**src/rtl/prach_occ_ctrl_if.sv**
```systemverilog
`default_nettype none
// ============================================================================
// prach_occ_ctrl_if
// Beat stream, window configuration and status bundle for prach_occ_ctrl.
// Revision: 1.0
// ============================================================================
interface prach_occ_ctrl_if #(
  parameter int N_CC  = 3,
  parameter int N_ANT = 8,
  parameter int CNT_W = 20
) ();
  logic                             din_dv;
  logic [7:0]                       din_chn;
  logic                             sync_in;
  logic [N_CC-1:0]                  cfg_en;
  logic [N_CC-1:0][CNT_W-1:0]       cfg_start;
  logic [N_CC-1:0][CNT_W-1:0]       cfg_len;
  logic [N_CC-1:0][N_ANT-1:0]       cfg_ant_mask;
  logic                             err_clr;
  logic                             dout_dv;
  logic [7:0]                       dout_chn;
  logic [N_CC-1:0]                  win_gate;
  logic [N_CC-1:0]                  win_sop;
  logic [N_CC-1:0]                  win_eop;
  logic [N_CC-1:0][15:0]            occ_cnt;
  logic                             err_sync;
  logic [N_CC-1:0]                  err_abort;

  modport master (
    output din_dv, din_chn, sync_in, cfg_en, cfg_start, cfg_len, cfg_ant_mask, err_clr,
    input  dout_dv, dout_chn, win_gate, win_sop, win_eop, occ_cnt, err_sync, err_abort
  );
  modport slave (
    input  din_dv, din_chn, sync_in, cfg_en, cfg_start, cfg_len, cfg_ant_mask, err_clr,
    output dout_dv, dout_chn, win_gate, win_sop, win_eop, occ_cnt, err_sync, err_abort
  );
endinterface
`default_nettype wire

```
**src/rtl/prach_occ_ctrl.sv**
```systemverilog
`default_nettype none
// ============================================================================
// prach_occ_ctrl
// Tracks the frame sample index and opens per-CC PRACH occasion windows.
// Revision: 1.0
// ============================================================================
module prach_occ_ctrl #(
  parameter int N_CC  = 3,
  parameter int N_ANT = 8,
  parameter int CNT_W = 20
) (
  input  wire logic           clk_dsp,
  input  wire logic           rst_dsp_n,
  prach_occ_ctrl_if.slave     bus
);
  localparam int AW = (N_ANT > 1) ? $clog2(N_ANT) : 1;
  localparam logic [AW-1:0] LAST_ANT = AW'(N_ANT - 1);

  typedef enum logic [1:0] {ST_IDLE, ST_WAIT, ST_ACTIVE, ST_DONE} state_t;

  state_t                     state_q [N_CC];
  state_t                     state_d [N_CC];
  logic [CNT_W-1:0]           rem_q [N_CC];
  logic [CNT_W-1:0]           rem_d [N_CC];
  logic [N_CC-1:0]            first_q, first_d;
  logic [N_CC-1:0]            en_q, en_d;
  logic [N_CC-1:0][CNT_W-1:0] start_q, start_d, len_q, len_d;
  logic [N_CC-1:0][N_ANT-1:0] mask_q, mask_d;
  logic [CNT_W-1:0]           idx_q, idx_d;
  logic [N_CC-1:0]            gate_q, gate_d, sop_q, sop_d, eop_q, eop_d;
  logic [N_CC-1:0][15:0]      occ_q, occ_d;
  logic                       err_sync_q, err_sync_d;
  logic [N_CC-1:0]            err_abort_q, err_abort_d;
  logic                       dv_q;
  logic [7:0]                 chn_q;

  logic [AW-1:0]    w_chn;
  logic             w_per, w_vsync, w_bad_sync;
  logic [CNT_W-1:0] w_s;

  assign w_chn      = bus.din_chn[AW-1:0];
  assign w_per      = bus.din_dv && (w_chn == LAST_ANT);
  assign w_vsync    = bus.din_dv && bus.sync_in && (w_chn == '0);
  assign w_bad_sync = bus.din_dv && bus.sync_in && (w_chn != '0);
  assign w_s        = w_vsync ? '0 : idx_q;

  always_comb begin
    idx_d       = idx_q;
    en_d        = en_q;
    start_d     = start_q;
    len_d       = len_q;
    mask_d      = mask_q;
    first_d     = first_q;
    occ_d       = occ_q;
    gate_d      = '0;
    sop_d       = '0;
    eop_d       = '0;
    err_sync_d  = w_bad_sync | (err_sync_q & ~bus.err_clr);
    err_abort_d = err_abort_q & ~{N_CC{bus.err_clr}};
    for (int i = 0; i < N_CC; i++) begin
      state_d[i] = state_q[i];
      rem_d[i]   = rem_q[i];
    end

    if (w_per)
      idx_d = (w_s == {CNT_W{1'b1}}) ? w_s : w_s + CNT_W'(1);
    else if (w_vsync)
      idx_d = '0;

    if (w_vsync) begin
      en_d    = bus.cfg_en;
      start_d = bus.cfg_start;
      len_d   = bus.cfg_len;
      mask_d  = bus.cfg_ant_mask;
    end

    for (int i = 0; i < N_CC; i++) begin
      logic             inwin;
      logic [CNT_W-1:0] rem_cur;
      logic             first_cur;
      logic [N_ANT-1:0] mask_sel;
      inwin     = 1'b0;
      rem_cur   = rem_q[i];
      first_cur = first_q[i];
      mask_sel  = w_vsync ? bus.cfg_ant_mask[i] : mask_q[i];

      // A valid sync restarts every CC from the freshly captured config
      if (w_vsync) begin
        if (state_q[i] == ST_ACTIVE)
          err_abort_d[i] = 1'b1;
        if (!bus.cfg_en[i] || bus.cfg_len[i] == '0) begin
          state_d[i] = ST_IDLE;
        end else if (bus.cfg_start[i] == '0) begin
          state_d[i] = ST_ACTIVE;
          inwin      = 1'b1;
          rem_cur    = bus.cfg_len[i];
          first_cur  = 1'b1;
        end else begin
          state_d[i] = ST_WAIT;
        end
      end else if (bus.din_dv) begin
        case (state_q[i])
          ST_WAIT: begin
            if (w_chn == '0 && w_s == start_q[i]) begin
              state_d[i] = ST_ACTIVE;
              inwin      = 1'b1;
              rem_cur    = len_q[i];
              first_cur  = 1'b1;
            end
          end
          ST_ACTIVE: inwin = 1'b1;
          default: ;
        endcase
      end

      if (inwin) begin
        gate_d[i] = mask_sel[w_chn];
        sop_d[i]  = (w_chn == '0) && first_cur;
        eop_d[i]  = w_per && (rem_cur == CNT_W'(1));
        if (w_per) begin
          first_d[i] = 1'b0;
          if (rem_cur == CNT_W'(1)) begin
            occ_d[i]   = occ_q[i] + 16'd1;
            state_d[i] = ST_DONE;
          end
          rem_d[i] = rem_cur - CNT_W'(1);
        end else begin
          first_d[i] = first_cur;
          rem_d[i]   = rem_cur;
        end
      end
    end
  end

  always_ff @(posedge clk_dsp) begin
    if (!rst_dsp_n) begin
      idx_q       <= '0;
      en_q        <= '0;
      start_q     <= '0;
      len_q       <= '0;
      mask_q      <= '0;
      first_q     <= '0;
      occ_q       <= '0;
      gate_q      <= '0;
      sop_q       <= '0;
      eop_q       <= '0;
      err_sync_q  <= 1'b0;
      err_abort_q <= '0;
      dv_q        <= 1'b0;
      chn_q       <= '0;
      for (int i = 0; i < N_CC; i++) begin
        state_q[i] <= ST_IDLE;
        rem_q[i]   <= '0;
      end
    end else begin
      idx_q       <= idx_d;
      en_q        <= en_d;
      start_q     <= start_d;
      len_q       <= len_d;
      mask_q      <= mask_d;
      first_q     <= first_d;
      occ_q       <= occ_d;
      gate_q      <= gate_d;
      sop_q       <= sop_d;
      eop_q       <= eop_d;
      err_sync_q  <= err_sync_d;
      err_abort_q <= err_abort_d;
      dv_q        <= bus.din_dv;
      chn_q       <= bus.din_chn;
      for (int i = 0; i < N_CC; i++) begin
        state_q[i] <= state_d[i];
        rem_q[i]   <= rem_d[i];
      end
    end
  end

  assign bus.dout_dv   = dv_q;
  assign bus.dout_chn  = chn_q;
  assign bus.win_gate  = gate_q;
  assign bus.win_sop   = sop_q;
  assign bus.win_eop   = eop_q;
  assign bus.occ_cnt   = occ_q;
  assign bus.err_sync  = err_sync_q;
  assign bus.err_abort = err_abort_q;
endmodule
`default_nettype wire

```
**src/flat_wrapper.sv**
```systemverilog
// flat-port wrapper written by rule: the top's interface ports become plain ports
module prach_occ_ctrl_flat 
#(
  parameter int N_CC  = 3,
  parameter int N_ANT = 8,
  parameter int CNT_W = 20
)
  (clk_dsp, rst_dsp_n, bus_din_dv, bus_din_chn, bus_sync_in, bus_cfg_en, bus_cfg_start, bus_cfg_len, bus_cfg_ant_mask, bus_err_clr, bus_dout_dv, bus_dout_chn, bus_win_gate, bus_win_sop, bus_win_eop, bus_occ_cnt, bus_err_sync, bus_err_abort);
  prach_occ_ctrl_if #(.N_CC(N_CC), .N_ANT(N_ANT), .CNT_W(CNT_W)) bus_i ();
  input  wire logic clk_dsp;
  input  wire logic rst_dsp_n;
  input wire logic [$bits(bus_i.din_dv)-1:0] bus_din_dv;
  input wire logic [$bits(bus_i.din_chn)-1:0] bus_din_chn;
  input wire logic [$bits(bus_i.sync_in)-1:0] bus_sync_in;
  input wire logic [$bits(bus_i.cfg_en)-1:0] bus_cfg_en;
  input wire logic [$bits(bus_i.cfg_start)-1:0] bus_cfg_start;
  input wire logic [$bits(bus_i.cfg_len)-1:0] bus_cfg_len;
  input wire logic [$bits(bus_i.cfg_ant_mask)-1:0] bus_cfg_ant_mask;
  input wire logic [$bits(bus_i.err_clr)-1:0] bus_err_clr;
  output wire logic [$bits(bus_i.dout_dv)-1:0] bus_dout_dv;
  output wire logic [$bits(bus_i.dout_chn)-1:0] bus_dout_chn;
  output wire logic [$bits(bus_i.win_gate)-1:0] bus_win_gate;
  output wire logic [$bits(bus_i.win_sop)-1:0] bus_win_sop;
  output wire logic [$bits(bus_i.win_eop)-1:0] bus_win_eop;
  output wire logic [$bits(bus_i.occ_cnt)-1:0] bus_occ_cnt;
  output wire logic [$bits(bus_i.err_sync)-1:0] bus_err_sync;
  output wire logic [$bits(bus_i.err_abort)-1:0] bus_err_abort;
  assign bus_i.din_dv = bus_din_dv;
  assign bus_i.din_chn = bus_din_chn;
  assign bus_i.sync_in = bus_sync_in;
  assign bus_i.cfg_en = bus_cfg_en;
  assign bus_i.cfg_start = bus_cfg_start;
  assign bus_i.cfg_len = bus_cfg_len;
  assign bus_i.cfg_ant_mask = bus_cfg_ant_mask;
  assign bus_i.err_clr = bus_err_clr;
  assign bus_dout_dv = bus_i.dout_dv;
  assign bus_dout_chn = bus_i.dout_chn;
  assign bus_win_gate = bus_i.win_gate;
  assign bus_win_sop = bus_i.win_sop;
  assign bus_win_eop = bus_i.win_eop;
  assign bus_occ_cnt = bus_i.occ_cnt;
  assign bus_err_sync = bus_i.err_sync;
  assign bus_err_abort = bus_i.err_abort;
  prach_occ_ctrl #(.N_CC(N_CC), .N_ANT(N_ANT), .CNT_W(CNT_W)) u_core (.clk_dsp(clk_dsp), .rst_dsp_n(rst_dsp_n), .bus(bus_i));
endmodule
```
**config.mk**
```make
export PLATFORM = ihp-sg13g2
export DESIGN_NAME = prach_occ_ctrl_flat
export DESIGN_NICKNAME = d
export VERILOG_FILES = /design/src/rtl/prach_occ_ctrl_if.sv /design/src/rtl/prach_occ_ctrl.sv /design/src/flat_wrapper.sv
export SDC_FILE = /design/constraint.sdc
export NUM_CORES = 1
export LEC_CHECK = 0
export ABC_AREA = 1
export BUFFER_PORTS_ARGS = -buffer_cell sg13g2_buf_2
export CAP_MARGIN = 20
export CORE_ASPECT_RATIO = 1.25
export CORE_MARGIN = 20
export CORE_UTILIZATION = 50
export CTS_CLUSTER_SIZE = 5
export DETAILED_ROUTE_END_ITERATION = 16
export PLACE_DENSITY = 0.74
export SLEW_MARGIN = 30
export SYNTH_ARGS = -nofsm -noshare
export SYNTH_HDL_FRONTEND = slang
export SYNTH_SLANG_ARGS = --single-unit
```
**constraint.sdc**
```tcl
create_clock -name clk_dsp -period 2.7 [get_ports clk_dsp]
set_input_delay 0.54 -clock clk_dsp [delete_from_list [all_inputs] [get_ports clk_dsp]]
set_output_delay 0.54 -clock clk_dsp [all_outputs]
set_load 0.005 [all_outputs]
```
==> results of run 1 <==
registers in the layout (all words and copies together) (netlist names):
| signal | flops |
|---|---|
| u_core.bus.occ_cnt | 48 |
| u_core.state_q | 6 |
| u_core.idx_q | 20 |
| u_core.first_q | 3 |
| u_core.bus.win_sop | 3 |
| u_core.bus.dout_dv | 1 |
| u_core.bus.win_eop | 3 |
| u_core.bus.dout_chn | 8 |
| u_core.bus.err_abort | 3 |
| u_core.len_q | 60 |
| u_core.mask_q | 24 |
| u_core.bus.win_gate | 3 |
| u_core.start_q | 60 |
| u_core.rem_q | 60 |
| u_core.bus.err_sync | 1 |
worst max-delay path, delay by kind of cell:
kind                   cells  cell delay [ns]
buffers and inverters      9             0.93
AOI/OAI and AO/OA          2             0.23
and+or+nand+nor           18             1.46
stage by stage:
step	utilization, %	hold slack [ns]	worst slack (ns)
floorplan	-	0.267	-0.140
global placement	61.7	0.280	-0.587
detailed placement	61.7	0.285	-0.653
CTS	69.4	0.270	-0.0799
global route	70.8	0.293	-0.441
finish	70.8	0.298	-0.302
metal layers:
| metal | track usage (%) | part of all wire [%] | vias up |
|---|---|---|---|
| Metal1 | - | - | 10059 |
| Metal4 | 1.26 | 8.5 | 17 |
| Metal5 | 0 | 0.12 | - |
| Metal2 | 33.1 | 53 | 9229 |
| Metal3 | 17.4 | 39 | 993 |
cells by family after synthesis:
| family | share of synthesized area [%] |
|---|---|
| other | 0.0216 |
| AO/OA/AOI/OAI | 18.8 |
| XOR/XNOR | 4.33 |
| flip-flops | 44.2 |
| buffers and inverters | 9.89 |
| AND/OR/NAND/NOR | 22.7 |
synthesized netlist by cell type (21+ instances only):
| library cell | n | share of area [%] |
|---|---|---|
| a21oi_1 | 327 | 8.8 |
| a22oi_1 | 31 | 1.0 |
| buf_1 | 126 | 2.7 |
| buf_4 | 21 | 0.91 |
| dfrbpq_1 | 303 | 44 |
| inv_1 | 252 | 4.1 |
| nand2_1 | 385 | 8.3 |
| nand2_2 | 49 | 1.6 |
| nand2b_1 | 27 | 0.73 |
| nand3_1 | 122 | 3.3 |
| nand4_1 | 22 | 0.71 |
| nor2_1 | 138 | 3.0 |
| nor2_2 | 23 | 0.75 |
| nor2b_1 | 40 | 1.1 |
| nor3_1 | 35 | 0.95 |
| nor4_1 | 32 | 1.0 |
| o21ai_1 | 270 | 7.3 |
| xnor2_1 | 74 | 3.2 |
| xor2_1 | 26 | 1.1 |
cell usage in the layout (no fill, tap or decap), drive strengths merged, types with 16 or more instances in the layout:
master,instances
buf,950
nand2,434
a21oi,339
dfrbpq,303
tiehi,303
o21ai,270
inv,259
nor2,161
nand3,122
xnor2,74
nor2b,43
nor3,41
nor4,33
a22oi,31
nand2b,27
xor2,26
nand4,22
a221oi,16
cell type report:
| class | instances | area, um2 | area share (%) |
|---|---|---|---|
| flip-flops and latches | 303 | 14800 | 32.0 |
| repair buffers | 869 | 8040 | 17.3 |
| clock buffers | 81 | 3670 | 7.91 |
| clock inverters | 1 | 7.26 | 0.0156 |
| inverters | 258 | 1460 | 3.15 |
| tie cells | 303 | 2200 | 4.74 |
| multi-input cells | 1676 | 16200 | 34.9 |
power groups by stage:
stage | clock network, mW | registers, mW | logic (mW)
2_1_floorplan | 0 | 6.21 | 0.270
3_3_place_gp | 0 | 6.22 | 0.488
3_5_place_dp | 0 | 6.22 | 0.497
4_1_cts | 6.09 | 6.18 | 0.533
5_1_grt | 6.28 | 6.18 | 0.630
6_report | 6.05 | 6.18 | 0.572
worst max path at each step:
stage,from,to,slack [ns],cells after the start
3_5_place_dp,bus_din_dv,u_core.bus.occ_cnt[14]$_SDFFE_PN0P_,-0.65,25
3_3_place_gp,bus_din_dv,u_core.bus.occ_cnt[15]$_SDFFE_PN0P_,-0.59,25
6_report,bus_din_chn[1],u_core.bus.occ_cnt[16]$_SDFFE_PN0P_,-0.30,29
4_1_cts,bus_din_chn[2],u_core.state_q[0][0]$_SDFF_PN0_,-0.08,25
2_1_floorplan,bus_din_chn[1],u_core.rem_q[0][58]$_SDFFE_PN0P_,-0.14,29
5_1_grt,bus_din_chn[1],u_core.bus.occ_cnt[16]$_SDFFE_PN0P_,-0.44,29
repair_timing:
item                                    CTS  global route
endpoints found under the setup margin  100           109
pin swaps                                64            90
gates resized for setup                 125           146
setup buffers                            95            38
==> impl_metrics.toml, run 1 <==
[routing]
ant_nets = 0
drt-wirelength-per-cell_um = 25.1
firstDrtPassIters = 5
drc_errors = 0
wl_metal4_mm = 7.48
wirelength_metal2_mm = 46.3
vias_per_cell = 5.81
wl_metal3_mm = 33.8
first_iter_violations = 1396
routed_wl_mm = 87.7
vias = 20298

[die]
initial_core_util_pct = 51.2
tap_cells = 0
core_mm2 = 0.0656
num_rows = 75
die_h_um = 330
die_w_um = 272
ioPinCount = 230
die-area_mm2 = 0.0896

[pwr]
vdd_ir_drop_max_mv = 11.5
leakagePower_nw = 1540
power_density_mw_per_mm2 = 276
total_power_mw = 12.8
power_frac_clock_pct = 47.3
swShare_pct = 16.2
comb_power_share_pct = 4.5
power.switching_mw = 2.07
pwr-share-seq_pct = 48.3
p_int_mw = 10.7

[placement]
io_buffers = 229
dpl.hpwl_mm = 67.6
placed_cell_area_mm2 = 0.0404
place_inst = 3295
gp_congestion = 0.535

[finish]
diodes = 0
final_area_mm2 = 0.0464
final_layout_size_suffix_gt1_share_pct = 21.9
fillers = 3057
stdcell_count = 3491
nets = 3649
areaGrowthSynthToFinish_pct = 38.4

[worst_setup_path]
ff2ff_path_depth = 22
cp_data_required_time_ns = 2.88
worstReg2RegStart = "u_core.idx_q[3]$_SDFF_PN0_"
critPathSlowestCell = "a21oi_2"
r2r_end = "u_core.bus.occ_cnt[16]$_SDFFE_PN0P_"
r2r_slack_ns = 0.23
critPathMaxFanout = 8
worstPathArrival_ns = 3.18
cp-start-kind = "input pin"
max_stage_delay_ns = 0.15
cpMostUsedCell = "nand3_1"
critical_path.endpoint_type = "flip-flop"
criticalPathCategory = "input pin to flip-flop"

[synth]
synth_flop_cell = "dfrbpq_1"
synth_warnings = 3
synth_area_per_cell_um2 = 13.9
netlist_area_mm2 = 0.0336
yosysUniqueCellTypes = 35
ys_ff_latch = 303
syn_inst = 2415
synth_seq_area_share_pct = 44.2

[sta]
maxSlewViolCount = 0
fin_ws_ns = -0.302
finalCritPeriodShare_pct = 111
fin_crit_ns = 3.00
grt_setup_unrepaired = "true"
relSlewSlack_pct = 87.7
drv_fanout = 1
setup-violations-final = 97
finalSetupTns_ns = -17.92
tightest_slew_ns = 0.307
hold_violations = 0
fin_skew_ns = 0.0187
fmax_mhz = 333

[hold_path]
holdPathEnd = "u_core.mask_q[18]$_SDFFE_PN0P_"
min_from = "u_core.mask_q[18]$_SDFFE_PN0P_"
hold_depth = 2
hold_path.class = "flip-flop to flip-flop"

[clocking]
holdBufCountCts = 0
clk_latency_ns = 0.32
h-tree-depth = 4
clockBufferDepth = 3
clk_pin_slew_ns = 0.02
cts_sinks = 303
cts_root_buffer = "buf_16"
cts_tree = "done"
numCtsBuffers = 78

[global_routing]
grt_max_degree = 17
grt_pass1_wl_mm = 132
track_usage_pct = 12.5
grt_pass1_vias = 19364
antenna_found_initial = 0
grt_remaining_overflow = 0

[run_status]
violations = "max-fanout violations, negative setup slack"
status = "finished with violations"

[flow_run]
maxCapViolCount = 0
(Power assumes the default switching activity.)
==> run 2, diff against run 1 <==
--- a/config.mk
+++ b/config.mk
@@ -9,7 +9,7 @@
 export BUFFER_PORTS_ARGS = -buffer_cell sg13g2_buf_2
 export CAP_MARGIN = 20
 export CORE_ASPECT_RATIO = 1.25
-export CORE_MARGIN = 20
+export CORE_MARGIN = 30
 export CORE_UTILIZATION = 50
 export CTS_CLUSTER_SIZE = 5
 export DETAILED_ROUTE_END_ITERATION = 16
==> constraint.sdc (replaced) <==
create_clock -name clk_dsp -period 2.7 [get_ports clk_dsp]
set_input_delay 0.675 -clock clk_dsp [delete_from_list [all_inputs] [get_ports clk_dsp]]
set_output_delay 0.675 -clock clk_dsp [all_outputs]
set_load 0.005 [all_outputs]
==> run 2 against run 1 <==
The run still ends with max-fanout violations, negative setup slack unresolved. Global-route usage down 1.2 points. Die area grew 14%. Total power rose by 0.28%. Final area grew 1.1%. First-iteration DRC count is 2.2% lower. Via count rose by 0.96%. Count of clock-buffer cells in the layout did not move. Combinational power grew 2%. Wire length rose by 4.7%. Critical path depth grew 4. Sequential power about the same. Critical path type unchanged. Critical endpoint is now u_core.rem_q[0][54]$_SDFFE_PN0P_. Highest routed layer is now Metal4.
==> impl_metrics.toml, run 2 (synthesis results as in run 1) <==
[placement]
pre_cts_slack_ns = -0.855
placed_cell_area_mm2 = 0.0411
gp_congestion = 0.576
dpl.hpwl_mm = 70.9
io_buffers = 229

[worst_setup_path]
ff2ff_path_depth = 25
cp-start-kind = "input pin"
r2r_slack_ns = 0.14
criticalPathCategory = "input pin to flip-flop"
max_stage_delay_ns = 0.13
critPathSlowestCell = "nand3_1"
cpMostUsedCell = "nand2_2"
cp_data_required_time_ns = 2.88
worstPathArrival_ns = 3.24
r2r_end = "u_core.rem_q[0][54]$_SDFFE_PN0P_"
worstReg2RegStart = "u_core.idx_q[11]$_SDFF_PN0_"
critPathMaxFanout = 8
critical_path.endpoint_type = "flip-flop"

[die]
die_w_um = 292
core_mm2 = 0.0665
die-area_mm2 = 0.102
die_h_um = 350
tap_cells = 0
initial_core_util_pct = 50.5
num_rows = 76
ioPinCount = 230

[global_routing]
grt_pass1_vias = 19579
grt_max_degree = 17
track_usage_pct = 11.3
antenna_found_initial = 0
grt_remaining_overflow = 0
grt_pass1_wl_mm = 136

[sta]
grt_setup_unrepaired = "true"
setup-violations-final = 103
fin_crit_ns = 3.06
drv_fanout = 1
maxSlewViolCount = 0
holdWs_ns = 0.297
fin_skew_ns = 0.00809
fmax_mhz = 326
hold_violations = 0
finalCritPeriodShare_pct = 113
relSlewSlack_pct = 86.9
fin_ws_ns = -0.364
tightest_slew_ns = 0.329

[pwr]
pwr-share-seq_pct = 48.1
vdd_ir_drop_max_mv = 11.6
comb_power_share_pct = 4.5
swShare_pct = 16.4
leakagePower_nw = 1570
p_int_mw = 10.7
power.switching_mw = 2.10
power_frac_clock_pct = 47.3
power_density_mw_per_mm2 = 273

[clocking]
cts_tree = "done"
clk_latency_ns = 0.31
holdBufCountCts = 0
numCtsBuffers = 78
clockBufferDepth = 3
h-tree-depth = 4
clk_pin_slew_ns = 0.02
cts_sinks = 303
cts_root_buffer = "buf_16"

[finish]
diodes = 0
final_area_mm2 = 0.0470
nets = 3679
mostFrequentLayoutCell = "buf_1"
final_layout_size_suffix_gt1_share_pct = 23.5
mostFrequentLayoutCells = "buf_1, buf_2, dfrbpq_1, tiehi, a21oi_1"
fillers = 3136
top_regs = "u_core.len_q: 60 flops, u_core.rem_q: 60 flops, u_core.start_q: 60 flops"
areaGrowthSynthToFinish_pct = 39.9

[flow_run]
maxCapViolCount = 0

[run_status]
violations = "max-fanout violations, negative setup slack"
status = "finished with violations"

[routing]
wl_metal3_mm = 35.3
top_layer = "Metal4"
wl_metal4_mm = 8.06
ant_nets = 0
vias_per_cell = 5.82
drt-wirelength-per-cell_um = 26.1
drc_errors = 0
routed_wl_mm = 91.8
firstDrtPassIters = 7
first_iter_violations = 1365
vias = 20493
wirelength_metal2_mm = 48.4

[hold_path]
min_from = "u_core.mask_q[18]$_SDFFE_PN0P_"
hold_path.class = "flip-flop to flip-flop"
hold_depth = 2
holdPathEnd = "u_core.mask_q[18]$_SDFFE_PN0P_"
==> run 2: changes by cell type in the layout (fill, tap and decap cells not counted), sizes merged <==
cell | before | now
buf | 950 | 980
==> run 2: repair_timing <==
item | in CTS | in global routing
cloned | 0 | 0
gates resized for setup | 169 | 159
endpoints found under the setup margin | 115 | 116
pin swaps | 78 | 86
setup buffers | 54 | 37
==> run 2: how the worst max path moves through the flow <==
stage | from | to | slack, ns | cells after the start
6_report | bus_din_dv | u_core.rem_q[0][54]$_SDFFE_PN0P_ | -0.36 | 33
5_1_grt | bus_din_chn[2] | u_core.rem_q[0][30]$_SDFFE_PN0P_ | -0.51 | 27
4_1_cts | bus_din_chn[2] | u_core.bus.occ_cnt[24]$_SDFFE_PN0P_ | -0.21 | 25
3_5_place_dp | bus_din_dv | u_core.rem_q[0][14]$_SDFFE_PN0P_ | -0.85 | 27
3_3_place_gp | bus_din_dv | u_core.bus.occ_cnt[16]$_SDFFE_PN0P_ | -0.75 | 26
2_1_floorplan | bus_din_chn[1] | u_core.rem_q[0][58]$_SDFFE_PN0P_ | -0.28 | 29
==> run 2: per-layer routing <==
layer	GRT usage, %	vias to the layer above
Metal5	0	-
Metal4	1.15	0
Metal3	15.5	1071
Metal2	30.1	9294
Metal1	-	10128
==> run 2: final cells by class <==
cell class	instances	area, um2	area share (%)
inverters	258	1460	3.12
flip-flops and latches	303	14800	31.6
repair buffers	899	8350	17.8
clock buffers	81	3670	7.83
tie cells	303	2200	4.68
clock inverters	1	7.26	0.0155
multi-input cells	1676	16400	35.0
==> run 2: power by group through the flow <==
| stage | clock, mW | sequential, mW | combinational (mW) |
|---|---|---|---|
| floorplan | 0 | 6.21 | 0.271 |
| global placement | 0 | 6.22 | 0.505 |
| detailed placement | 0 | 6.22 | 0.516 |
| CTS | 6.09 | 6.18 | 0.546 |
| global route | 6.28 | 6.18 | 0.640 |
| finish | 6.07 | 6.18 | 0.583 |
==> run 2: stage by stage <==
step	TNS [ns]	std cells	power [mW]	utilization, %
finish	-25.46	3521	12.8	70.6
global route	-39.63	3521	13.1	70.6
CTS	-14.37	3497	12.8	69.2
detailed placement	-83.25	3364	6.73	61.8
global placement	-71.93	3364	6.72	61.8
floorplan	-14.74	2717	6.48	-
==> run 2: worst max-delay path: cells and delay by family <==
| kind | cells | cell delay, ns |
|---|---|---|
| buf+inv | 12 | 0.96 |
| simple gates | 20 | 1.51 |
| compound gates | 1 | 0.09 |
==> run 3, diff against run 2 <==
--- a/config.mk
+++ b/config.mk
@@ -18,3 +18,4 @@
 export SYNTH_ARGS = -nofsm -noshare
 export SYNTH_HDL_FRONTEND = slang
 export SYNTH_SLANG_ARGS = --single-unit
+export TNS_END_PERCENT = 1
==> run 3 against run 2 <==
First-iteration DRC count grew 17%. Count of clock-buffer cells in the layout is the same. Highest routed layer is now Metal5. Total power barely moved. The run still ends with max-fanout violations, negative setup slack unresolved. Largest cell class unchanged. Global-route usage barely moved. Clock skew is 0.0013 ns higher. Fmax increased by 0.72%. Register-to-register slack about the same. Flip-flop and latch count stayed put. Worst setup slack gained 0.022 ns.
==> impl_metrics.toml, run 3 (synthesis results as in run 1) <==
[routing]
first_iter_violations = 1603
vias = 20641
drc_errors = 0
routed_wl_mm = 90.4
firstDrtPassIters = 5
drt-wirelength-per-cell_um = 25.5
ant_nets = 0
vias_per_cell = 5.82

[worst_setup_path]
cpMostUsedCell = "nand2_2"
worstReg2RegStart = "u_core.idx_q[14]$_SDFF_PN0_"
ff2ff_path_depth = 25
critPathSlowestCell = "nor2b_1"
critical_path.endpoint_type = "flip-flop"
max_stage_delay_ns = 0.16
criticalPathCategory = "input pin to flip-flop"
r2r_end = "u_core.bus.occ_cnt[36]$_SDFFE_PN0P_"
crit_path_start = "bus_sync_in"
critPathMaxFanout = 8
cp_data_required_time_ns = 2.88
cp-start-kind = "input pin"
worstPathArrival_ns = 3.22
r2r_slack_ns = 0.13

[sta]
finalCritPeriodShare_pct = 113
tightest_slew_ns = 0.303
fin_ws_ns = -0.342
fin_skew_ns = 0.00940
setup-violations-final = 108
grt_setup_unrepaired = "true"
relSlewSlack_pct = 87.9
hold_violations = 0
fmax_mhz = 329
fin_crit_ns = 3.04
drv_fanout = 1
maxSlewViolCount = 0

[die]
ioPinCount = 230
die_h_um = 350
die-area_mm2 = 0.102
die_w_um = 292
num_rows = 76
core_mm2 = 0.0665
initial_core_util_pct = 50.5
tap_cells = 0

[clocking]
cts_tree = "done"
clk_pin_slew_ns = 0.02
h-tree-depth = 4
clk_latency_ns = 0.31
cts_root_buffer = "buf_16"
clockBufferDepth = 3
numCtsBuffers = 78
cts_sinks = 303

[pwr]
power_density_mw_per_mm2 = 276
total_power_mw = 12.8
leakagePower_nw = 1580
vdd_ir_drop_max_mv = 10.3

[finish]
areaGrowthSynthToFinish_pct = 38.4
final_area_mm2 = 0.0464
fillers = 3175
diodes = 0
mostFrequentLayoutCell = "buf_1"
register_area_mm2 = 0.0148
multiInputGateArea_mm2 = 0.0158
top_regs = "u_core.len_q: 60 flops, u_core.rem_q: 60 flops, u_core.start_q: 60 flops"
mostFrequentLayoutCells = "buf_1, nand2_1, a21oi_1"
final_layout_size_suffix_gt1_share_pct = 18.9
fin_util_pct = 69.9
nets = 3707

[global_routing]
grt_max_degree = 17
grt_pass1_wl_mm = 136
antenna_found_initial = 0
grt_pass1_vias = 19903
track_usage_pct = 11.3
grt_remaining_overflow = 0

[hold_path]
hold_path.class = "flip-flop to flip-flop"
hold_depth = 2
holdPathEnd = "u_core.len_q[30]$_SDFFE_PN0P_"
min_from = "u_core.len_q[30]$_SDFFE_PN0P_"

[flow_run]
maxCapViolCount = 0

[run_status]
violations = "max-fanout violations, negative setup slack"
status = "finished with violations"

[placement]
placed_cell_area_mm2 = 0.0410
gp_congestion = 0.565
dpl.hpwl_mm = 70.6
io_buffers = 229
[run 3: cell types whose count changed in the layout (fill, tap and decap cells not counted), sizes merged]
cell  change
buf      +28
[run 3: through the flow]
step | setup TNS, ns | instances | setup WS [ns] | hold slack [ns]
after floorplan | -16.59 | 2717 | -0.283 | 0.267
after global placement | -67.17 | 3386 | -0.736 | 0.290
after detailed placement | -74.79 | 3386 | -0.816 | 0.290
after CTS | -12.54 | 3533 | -0.200 | 0.297
after global routing | -41.04 | 3549 | -0.518 | 0.312
final | -25.94 | 3549 | -0.342 | 0.301
[run 3: report_power, final]
group / internal (mW) / switching [mW] / total, mW
logic: 0.227 / 0.351 / 0.579
clock network: 4.34 / 1.73 / 6.07
registers: 6.16 / 0.0202 / 6.18
[run 3: worst max-delay path by stage]
stage / end / slack (ns) / depth (start not counted)
detailed placement: u_core.bus.occ_cnt[29]$_SDFFE_PN0P_ / -0.82 / 26
global placement: u_core.bus.occ_cnt[21]$_SDFFE_PN0P_ / -0.74 / 26
finish: u_core.bus.occ_cnt[36]$_SDFFE_PN0P_ / -0.34 / 33
floorplan: u_core.bus.occ_cnt[24]$_SDFFE_PN0P_ / -0.28 / 28
global route: u_core.bus.occ_cnt[36]$_SDFFE_PN0P_ / -0.52 / 32
CTS: u_core.rem_q[0][58]$_SDFFE_PN0P_ / -0.20 / 32
[run 3: what timing repair did]
action / CTS / global route
setup buffers: 65 / 21
hold buffers: 0 / 0
hold endpoints to repair: 0 / 0
gates resized for setup: 90 / 111
endpoints found under the setup margin: 109 / 113
pin swaps: 33 / 66
[run 3: worst max-delay path, delay by kind of cell]
family                 cells  cell delay [ns]
and+or+nand+nor           17             1.29
buffers and inverters     13             1.02
AOI/OAI and AO/OA          3             0.24
[run 3: layer usage]
metal   wire, um  vias to the layer above  GRT usage, %
Metal1         -                    10192             -
Metal2     46600                     9324          30.1
Metal3     35300                     1102          15.6
Metal4      8480                       23          1.22
Metal5        60                        -             0
[run 3: layout make-up]
class,instances,share of cell area [%]
multi-input combinational,1676,34.1
sequential,303,32.0
timing repair buffer,927,18.2
clock buffer,81,7.91
tie,303,4.74
inverter,258,3.08
clock inverter,1,0.0156
